**config.mk**
```make
export PLATFORM = ihp-sg13g2
export DESIGN_NAME = membrane_accumulator
export DESIGN_NICKNAME = d
export VERILOG_FILES = /design/src/rtl/membrane_accumulator.sv
export SDC_FILE = /design/constraint.sdc
export NUM_CORES = 1
export LEC_CHECK = 0
export BUFFER_PORTS_ARGS = -buffer_cell sg13g2_buf_2
export CAP_MARGIN = 10
export CORE_MARGIN = 25
export CORE_UTILIZATION = 59
export CTS_BUF_LIST = sg13g2_buf_16
export DETAILED_ROUTE_END_ITERATION = 7
export PLACE_DENSITY = 0.95
export SETUP_SLACK_MARGIN = 0.05
export SLEW_MARGIN = 10
export SYNTH_ARGS = -nofsm -noshare
export SYNTH_HDL_FRONTEND = slang
export SYNTH_SLANG_ARGS = --single-unit
```
**constraint.sdc**
```tcl
create_clock -name clk -period 2.15 [get_ports clk]
set_clock_uncertainty 0.1 [all_clocks]
set_input_delay 0.3225 -clock clk [delete_from_list [all_inputs] [get_ports clk]]
set_output_delay 0.3225 -clock clk [all_outputs]
set_load 0.05 [all_outputs]
```
**src/rtl/membrane_accumulator.sv**
```systemverilog
// rtl/membrane_accumulator.sv - accumulates NUM_PSUM partial sums per timestep into a membrane potential
// Optional feature: define ACC_SATURATE_EN to clamp on overflow and drive sat_flag (default build wraps).
module membrane_accumulator #(
  parameter int WIDTH    = 8,
  parameter int NUM_PSUM = 3
) (
  input  logic             clk,
  input  logic             rst,
  input  logic             psum_valid,
  output logic             psum_ready,
  input  logic [WIDTH-1:0] psum_data,
  input  logic             res_valid,
  output logic             res_ready,
  input  logic [WIDTH-1:0] res_data,
  output logic             pot_valid,
  input  logic             pot_ready,
  output logic [WIDTH-1:0] pot_data,
  output logic             sat_flag,
  output logic             busy
);

  localparam logic [1:0] ACCUM    = 2'd0;
  localparam logic [1:0] SEND     = 2'd1;
  localparam logic [1:0] WAIT_RES = 2'd2;
  localparam logic [7:0] LAST_CNT = 8'(NUM_PSUM - 1);

  logic [1:0]       state;
  logic [WIDTH-1:0] acc;
  logic [7:0]       cnt;
  logic [WIDTH:0]   sum;
  logic [WIDTH-1:0] acc_next;
  logic             psum_fire;
  logic             res_fire;
  logic             pot_fire;

  // Handshake outputs decode registered state only, keeping inputs off output paths.
  assign psum_ready = (state == ACCUM);
  assign res_ready  = (state == WAIT_RES);
  assign pot_valid  = (state == SEND);
  assign pot_data   = pot_valid ? acc : '0;
  assign busy       = (state != ACCUM) || (cnt != 8'd0);

  assign psum_fire = psum_valid && psum_ready;
  assign res_fire  = res_valid && res_ready;
  assign pot_fire  = pot_valid && pot_ready;

  assign sum = {1'b0, acc} + {1'b0, psum_data};

`ifdef ACC_SATURATE_EN
  assign acc_next = sum[WIDTH] ? {WIDTH{1'b1}} : sum[WIDTH-1:0];

  always_ff @(posedge clk or posedge rst) begin
    if (rst) begin
      sat_flag <= 1'b0;
    end else if (psum_fire && sum[WIDTH]) begin
      sat_flag <= 1'b1;
    end
  end
`else
  logic unused_carry;
  assign unused_carry = sum[WIDTH];
  assign acc_next     = sum[WIDTH-1:0];
  assign sat_flag     = 1'b0;
`endif

  always_ff @(posedge clk or posedge rst) begin
    if (rst) begin
      state <= ACCUM;
      acc   <= '0;
      cnt   <= 8'd0;
    end else begin
      case (state)
        ACCUM: begin
          if (psum_fire) begin
            acc <= acc_next;
            if (cnt == LAST_CNT) begin
              cnt   <= 8'd0;
              state <= SEND;
            end else begin
              cnt <= cnt + 8'd1;
            end
          end
        end
        SEND: begin
          if (pot_fire) begin
            state <= WAIT_RES;
          end
        end
        WAIT_RES: begin
          if (res_fire) begin
            acc   <= res_data;
            state <= ACCUM;
          end
        end
        default: state <= ACCUM;
      endcase
    end
  end

endmodule

```
==> results_dict.tcl, run 1 <==
set metrics [dict create \
    wire_per_inst_um 26.4 \
    clockBufferDepth 2 \
    power.leakage_nw 78.1 \
    outcome "completed" \
    antenna_found_initial 0 \
    path_clk_slew_ns 0.02 \
    hold_violations 0 \
    ys_seq_area_frac 0.385 \
    viasPerCell 6.53 \
    grt_pass1_wl_mm 8.21 \
    maxSlewHeadroom 0.864 \
    diodes 0 \
    synthCells 157 \
    design.core.area_um2 3720 \
    setup_tns_ns 0 \
    first_iter_violations 105 \
    rsz0062_at_grt "no" \
    cpMostUsedCell "buf_1" \
    drv_fanout 0 \
    die_h_um 112 \
    vias 1287 \
    cp.arrival_ns 1.17 \
    drt-total-wl_mm 5.21 \
    cpPeakStageDelay_ns 0.22 \
    die-area_um2 12600 \
    postCtsHoldBufs 0 \
    vdd_drop_max_uv 5490 \
    fill_cells 165 \
    tightest_slew_ns 0.342 \
    cp_max_fo 8 \
    overflow 0 \
    routabilityCongestion 0.492 \
    tapCellCount 0 \
    drc_errors 0 \
    grt_max_degree 9 \
    cap_violations 0 \
    syn_to_final_growth_pct 22.7 \
    post-place-cells 190 \
    dr.pass1.iters 4 \
    syn_nets 178 \
    cts-root-buf "buf_16" \
    path_class "reg -> out" \
    synth.distinct_cells 27 \
    grt.total_usage 0.0594 \
    fin_crit_sh 0.741 \
    cts.htree.levels 2 \
    dp_hpwl_mm 4.08 \
    cts_resized 0 \
    clock_sinks 18 \
    fin_nets 218 \
    start_kind "register" \
    path_cells "buf_1, nor2b_1, buf_1, and2_1, buf_2" \
    die_w_um 112 \
    io-pin-count 34 \
    p_per_area_nw_per_um2 664 \
    initial_core_util 0.616 \
    pre_cts_slack_ns 0.543 \
    hp-class "reg -> reg" \
    cts_tree "built" \
    syn-cell-area_um2 2290 \
    worstPathRequired_ns 1.73 \
    ys_ff_latch 18 \
    setup-violations-final 0 \
    yosys_warnings 1 \
    finalMaxSlewViolations 0 \
    postCtsSetupBuffers 0 \
    avgSynthCellArea_um2 14.6 \
    clock_latency_ns 0.13 \
    max_freq_mhz 628 \
    finalNonFillerCells 197 \
    critPathBufInv 3 \
    worst_path_max_delay_cell "dfrbpq_1" \
    cp-end-kind "primary output" \
    period_needed_ns 1.59 \
    critPathTopFamily "buffers and inverters" \
    grt_pass1_vias 1224 \
    portBuffers 32 \
    drtAntennaViolNets 0 \
    fin_ws_ns 0.556 \
    cts_inserted_buffers 5 \
    drive_gt1_frac 0.193 \
    rows 16 \
]
flip-flops by register name, summed over array words and instances, names as in the netlist:
name,count
acc,8
cnt,8
state,2
per-layer routing:
layer   track usage  part of all wire  up-vias  wire length, um
Metal5            0                 0        -                0
Metal4            0             0.054        0              279
Metal1            -                 -      632                -
Metal2        0.175              0.58      585             3020
Metal3       0.0751              0.37       70             1910
synthesized netlist by cell type:
library cell,number,area (um^2)
buf_1,4,29.0
or4_1,1,14.5
a21o_1,4,50.8
inv_8,1,18.1
buf_8,1,23.6
nor2b_1,2,18.1
nand2_1,14,102
nor2_1,14,102
nand3_1,5,45.4
nand2b_1,5,45.4
a221oi_1,3,43.5
and3_1,2,25.4
and2_1,12,109
nand3b_1,2,25.4
mux2_1,7,127
o21ai_1,13,118
a22oi_1,2,21.7
xor2_1,5,72.6
inv_1,6,32.7
dfrbpq_1,18,882
nor3_1,8,72.6
or2_1,3,27.2
tielo,1,7.26
nor4_1,2,21.8
xnor2_1,9,131
and4_1,1,14.5
a21oi_1,12,109
power breakdown:
part / internal (mW) / total, mW / switching, mW
clock network: 0.341 / 0.457 / 0.116
logic: 0.286 / 0.638 / 0.352
registers: 0.648 / 0.768 / 0.120
total: 1.27 / 1.86 / 0.589
final cells by class:
cell class,count,area (um^2),share of cell area
Sequential cell,18,882,0.314
Clock buffer,5,227,0.0808
Tie cell,1,7.26,0.00259
Timing Repair Buffer,38,334,0.119
Inverter,7,50.8,0.0181
Multi-Input combinational cell,126,1300,0.462
Clock inverter,2,10.9,0.00388
stage by stage:
stage	cell area, um^2	hold slack (ns)	utilization	total power, mW
finish	2810	0.190	0.755	1.86
global route	2810	0.207	0.755	1.97
CTS	2810	0.194	0.755	1.86
detailed placement	2570	0.171	0.691	1.39
global placement	2570	0.170	0.691	1.34
floorplan	2290	0.158	-	1.23
logic make-up after synthesis:
logic type,count (synthesis),synth area share
AOI/OAI and AO/OA,34,0.150
xor gates and xnor gates,14,0.0888
buffers and inverters,12,0.0452
DFF,18,0.385
muxes,7,0.0555
other,1,0.00317
and+or+nand+nor,71,0.272
cell usage in the layout, fill, tap and decap left out, drive strengths merged, types with 8 or more instances in the layout:
cell type,synthesis,routed
nor3,8,8
and2,12,12
buf,5,43
inv,7,9
o21ai,13,13
xnor2,9,9
dfrbpq,18,18
nor2,14,14
nand2,14,14
a21oi,12,12
path summary, 6_finish.rpt:
kind                       depth (start not counted)                  from  slack (ns)                  to
max in group asynchronous                          3                   rst        1.25  acc[5]$_DFFE_PP0P_
min reg2reg                                        1    cnt[6]$_DFFE_PP0P_        0.19  cnt[6]$_DFFE_PP0P_
min                                                1    cnt[6]$_DFFE_PP0P_        0.19  cnt[6]$_DFFE_PP0P_
min in group asynchronous                          2                   rst        0.40  cnt[2]$_DFFE_PP0P_
max reg2reg                                        6  state[1]$_DFFE_PP0P_        0.56  acc[6]$_DFFE_PP0P_
max                                                5  state[0]$_DFFE_PP0P_        0.56         pot_data[0]
(Power assumes the default switching activity.)
==> inputs of run 2 (changes only) <==
CORE_UTILIZATION = 49   (was 59)
PLACE_DENSITY = 0.85   (was 0.95)
clock period = 1.3 ns   (was 2.15 ns; I/O delays follow)
==> results_dict.tcl, run 2 (synthesis results as in run 1) <==
set metrics [dict create \
    outcome "finished, violations left" \
    violations "setup timing" \
    wl_metal4_um 197 \
    clock_sinks 18 \
    dr.pass1.iters 4 \
    rsz0062_at_grt "yes" \
    portBuffers 32 \
    p_per_area_nw_per_um2 1040 \
    dp_hpwl_mm 4.15 \
    viasPerCell 5.78 \
    cpMostUsedCell "mux2_1" \
    cts_tree "built" \
    critPathBufInv 1 \
    maxSlewHeadroom 0.909 \
    drtAntennaViolNets 0 \
    drc_errors 0 \
    fill_cells 210 \
    largestRegisters "acc (8), cnt (8), state (2)" \
    post-place-cells 209 \
    hold_depth 3 \
    hold_violations 0 \
    drive_gt1_frac 0.294 \
    die-area_um2 14000 \
    cpPeakStageDelay_ns 0.20 \
    p_total_mw 3.29 \
    cap_violations 0 \
    path_clk_slew_ns 0.02 \
    die_w_um 118 \
    worst_path_max_delay_cell "a221oi_1" \
    crit_cells 7 \
    worstPathRequired_ns 1.21 \
    path_class "reg -> reg" \
    drt-total-wl_mm 5.43 \
    metal2_length_mm 3.13 \
    fin_util 0.726 \
    cts.htree.levels 2 \
    fin_nets 251 \
    initial_core_util 0.526 \
    hp-class "in -> reg" \
    grt_pass1_vias 1319 \
    design.core.area_um2 4350 \
    wire_per_inst_um 23.5 \
    tightest_slew_ns 0.228 \
    power.leakage_nw 97.8 \
    most-common-layout-cells "buf_2 (35), buf_1 (34), nor2_1 (13), o21ai_1 (13), nand2_1 (12)" \
    clock_latency_ns 0.13 \
    grt.total_usage 0.0543 \
    vdd_drop_max_uv 11700 \
    die_h_um 118 \
    routabilityCongestion 0.496 \
    cts-root-buf "buf_16" \
    cp-end-kind "register" \
    path_cells "nand3_1, a221oi_1, o21ai_1, buf_2, mux2_1, xnor2_1, mux2_1" \
    diodes 0 \
    fin_ws_ns -0.0599 \
    syn_to_final_growth_pct 38.1 \
    setup-violations-final 2 \
    rows 17 \
    final_common_cell "buf_2" \
    tapCellCount 0 \
    first_iter_violations 89 \
    r2r_cells 7 \
    io-pin-count 34 \
    grt_pass1_wl_mm 8.46 \
    antenna_found_initial 0 \
    vias 1335 \
    route.metal3.wl_mm 2.10 \
    finalNonFillerCells 231 \
    grt_max_degree 9 \
    cts_inserted_buffers 5 \
    finalMaxSlewViolations 0 \
    overflow 0 \
    start_kind "register" \
    max_freq_mhz 735 \
    critPathTopFamily "compound AO/OA/AOI/OAI gates" \
    drv_fanout 0 \
    postCtsHoldBufs 0 \
    clockBufferDepth 2 \
    fin_crit_sh 1.05 \
    cp_max_fo 3 \
    setup_tns_ns -0.116 \
    period_needed_ns 1.36 \
    cp.arrival_ns 1.27 \
]
==> run 2: changes by cell type in the layout (fill, tap and decap cells not counted), sizes merged <==
| cell | delta |
|---|---|
| buf | +33 |
| inv | +1 |
==> run 2: per-stage QoR <==
stage	worst slack (ns)	hold slack, ns	area, um^2
after global placement	-0.120	0.172	2760
final	-0.0599	0.151	3160
after global routing	-0.173	0.155	3160
after detailed placement	-0.182	0.183	2760
after floorplan	0.0277	0.158	2320
after CTS	-0.0614	0.148	3050
==> run 2: layer usage <==
| metal | up-vias | part of all wire | track usage |
|---|---|---|---|
| Metal4 | 0 | 0.036 | 0.00267 |
| Metal2 | 601 | 0.58 | 0.146 |
| Metal1 | 699 | - | - |
| Metal5 | - | 0 | 0 |
| Metal3 | 35 | 0.39 | 0.0768 |
==> run 2: layout make-up <==
cell class	instances	area (um^2)	share of cell area
clock inverters	3	16.3	0.00517
multi-input cells	126	1350	0.427
repair buffers	71	611	0.194
flip-flops and latches	18	896	0.284
inverters	7	52.6	0.0167
clock buffers	5	227	0.0718
tie cells	1	7.26	0.00230
==> run 2: tightest hold or removal path: stages <==
cell    delay, ns
buf_2        0.06
nor2_1       0.06
nor3_1       0.04
==> run 2: timing repair <==
item,4_1_cts,5_1_grt
setup buffers,3,11
pin swaps,6,12
resized for setup,5,9
endpoints found under the setup margin,11,13
==> run 2: path summary, 6_finish.rpt <==
check,slack [ns],endpoint,from
min in group asynchronous,0.25,cnt[6]$_DFFE_PP0P_,rst
max in group asynchronous,0.55,acc[6]$_DFFE_PP0P_,rst
max,-0.06,acc[7]$_DFFE_PP0P_,acc[0]$_DFFE_PP0P_
max reg2reg,-0.06,acc[7]$_DFFE_PP0P_,acc[0]$_DFFE_PP0P_
min reg2reg,0.19,cnt[6]$_DFFE_PP0P_,cnt[6]$_DFFE_PP0P_
min,0.15,acc[3]$_DFFE_PP0P_,res_data[3]
==> run 2: power breakdown <==
part | switching (mW) | internal, mW | total (mW)
Clock | 0.191 | 0.566 | 0.757
Combinational | 0.668 | 0.616 | 1.28
Sequential | 0.168 | 1.08 | 1.25
Total | 1.03 | 2.27 | 3.29
==> inputs of run 3 (changes only) <==
--- a/config.mk
+++ b/config.mk
@@ -11,4 +11,5 @@
 export CORE_UTILIZATION = 49
 export CTS_BUF_LIST = sg13g2_buf_16
+export CTS_CLUSTER_SIZE = 4
 export DETAILED_ROUTE_END_ITERATION = 7
 export PLACE_DENSITY = 0.85
==> constraint.sdc (replaced) <==
create_clock -name clk -period 1.3 [get_ports clk]
set_clock_uncertainty 0.1 [all_clocks]
set_input_delay 0.26 -clock clk [delete_from_list [all_inputs] [get_ports clk]]
set_output_delay 0.26 -clock clk [all_outputs]
set_load 0.05 [all_outputs]
==> results_dict.tcl, run 3 (synthesis results as in run 1) <==
set metrics [dict create \
    outcome "finished, violations left" \
    violations "setup timing" \
    holdPathEnd "cnt[6]$_DFFE_PP0P_" \
    grt_max_degree 9 \
    r2r_cells 7 \
    max_freq_mhz 765 \
    postPlaceCellArea_um2 2710 \
    fill_cells 202 \
    cp_max_fo 3 \
    io-pin-count 34 \
    min-delay-start "cnt[6]$_DFFE_PP0P_" \
    drt-total-wl_mm 5.70 \
    cts.htree.levels 2 \
    clock_latency_ns 0.13 \
    grt_pass1_wl_mm 8.68 \
    cp-end-kind "register" \
    ff2ff_setup_slack_ns -0.007 \
    routabilityCongestion 0.509 \
    critPathBufInv 1 \
    fin_ws_ns -0.00706 \
    drtAntennaViolNets 0 \
    crit_cells 7 \
    cts_tree "built" \
    grt_pass1_vias 1281 \
    hp-class "reg -> reg" \
    cp.arrival_ns 1.22 \
    combPwrFrac 0.394 \
    power.internal_mw 2.29 \
    fin_crit_sh 1.01 \
    finalMaxSlewViolations 0 \
    stdcell_area_um2 3170 \
    cts-root-buf "buf_16" \
    wire_per_inst_um 25.2 \
    path_cells "nand3_1, a221oi_1, o21ai_1, buf_4, mux2_1, xor2_1, mux2_1" \
    grt.total_usage 0.0568 \
    p_total_mw 3.33 \
    p_per_area_nw_per_um2 1050 \
    design.core.area_um2 4350 \
    cpMostUsedCell "mux2_1" \
    hold_violations 0 \
    vdd_drop_max_uv 17800 \
    path_clk_slew_ns 0.02 \
    path_class "reg -> reg" \
    final_common_cell "buf_2" \
    worst_path_max_delay_cell "dfrbpq_2" \
    p_sw_mw 1.04 \
    clockBufferDepth 2 \
    diodes 0 \
    dr.pass1.iters 4 \
    overflow 0 \
    antenna_found_initial 0 \
    switching_share 0.313 \
    dp_hpwl_mm 4.42 \
    maxSlewHeadroom 0.903 \
    drive_gt1_frac 0.319 \
    period_needed_ns 1.31 \
    first_iter_violations 81 \
    viasPerCell 5.98 \
    setup-violations-final 1 \
    die-area_um2 14000 \
    die_w_um 118 \
    clock_sinks 18 \
    clockPowerShare 0.227 \
    drc_errors 0 \
    most-common-layout-cells "buf_2 (31), buf_1 (28), o21ai_1 (13)" \
    start_kind "register" \
    pwr-share-seq 0.379 \
    die_h_um 118 \
    rr_endpoint "acc[6]$_DFFE_PP0P_" \
    tightest_slew_ns 0.242 \
    rows 17 \
    vias 1351 \
    syn_to_final_growth_pct 38.5 \
    worstPathRequired_ns 1.21 \
    tapCellCount 0 \
    fin_nets 247 \
    rsz0062_at_grt "yes" \
    power.leakage_nw 99.6 \
    cts_inserted_buffers 5 \
    largestRegisters "acc (8), cnt (8), state (2)" \
    cpPeakStageDelay_ns 0.20 \
    cap_violations 0 \
    hold_depth 1 \
    r2r_start "acc[0]$_DFFE_PP0P_" \
    portBuffers 32 \
    drv_fanout 0 \
    critPathTopFamily "multiplexers" \
    initial_core_util 0.526 \
]
==> run 3: worst max-delay path by stage <==
stage	endpoint	startpoint
3_5_place_dp	acc[6]$_DFFE_PP0P_	psum_data[0]
3_3_place_gp	acc[6]$_DFFE_PP0P_	psum_data[2]
2_1_floorplan	acc[6]$_DFFE_PP0P_	psum_data[0]
4_1_cts	acc[6]$_DFFE_PP0P_	acc[0]$_DFFE_PP0P_
6_report	acc[6]$_DFFE_PP0P_	acc[0]$_DFFE_PP0P_
5_1_grt	acc[6]$_DFFE_PP0P_	acc[0]$_DFFE_PP0P_
==> run 3: cell type report <==
type | count | area, um^2 | area share
clock buffer | 5 | 227 | 0.0716
clock inverter | 2 | 10.9 | 0.00343
inverter | 7 | 50.8 | 0.0160
multi-input combinational | 126 | 1360 | 0.428
sequential | 18 | 898 | 0.283
tie | 1 | 7.26 | 0.00229
timing repair buffer | 67 | 619 | 0.195
==> run 3: metrics by stage <==
| stage | cells | hold WS [ns] | worst slack, ns | TNS, ns | util |
|---|---|---|---|---|---|
| final | 226 | 0.186 | -0.00706 | -0.00706 | 0.729 |
| after floorplan | 157 | 0.158 | -0.0131 | -0.0131 | - |
| after global routing | 226 | 0.202 | -0.0530 | -0.160 | 0.729 |
| after detailed placement | 206 | 0.184 | -0.174 | -0.551 | 0.623 |
| after global placement | 206 | 0.171 | -0.142 | -0.399 | 0.623 |
| after CTS | 219 | 0.181 | -0.0585 | -0.138 | 0.701 |
==> run 3: repair_timing <==
action                     4_1_cts  5_1_grt
setup endpoints to repair       15       15
pin swaps                        6       12
setup buffers                    6        7
hold buffers                     0        0
cloned                           0        0
gates resized for setup         12       17
==> run 3: power by group through the flow <==
stage / Combinational (mW) / Sequential (mW) / Clock (mW)
final: 1.31 / 1.26 / 0.756
after global routing: 1.43 / 1.30 / 0.786
after CTS: 1.21 / 1.27 / 0.759
after detailed placement: 1.13 / 1.26 / 0
after global placement: 1.06 / 1.24 / 0
after floorplan: 0.848 / 1.20 / 0
==> run 3: layer usage <==
metal	up-vias	routed length [um]	GRT usage
Metal2	601	3060	0.156
Metal1	691	-	-
Metal3	57	2170	0.0753
Metal5	-	8	0
Metal4	2	465	0.00668
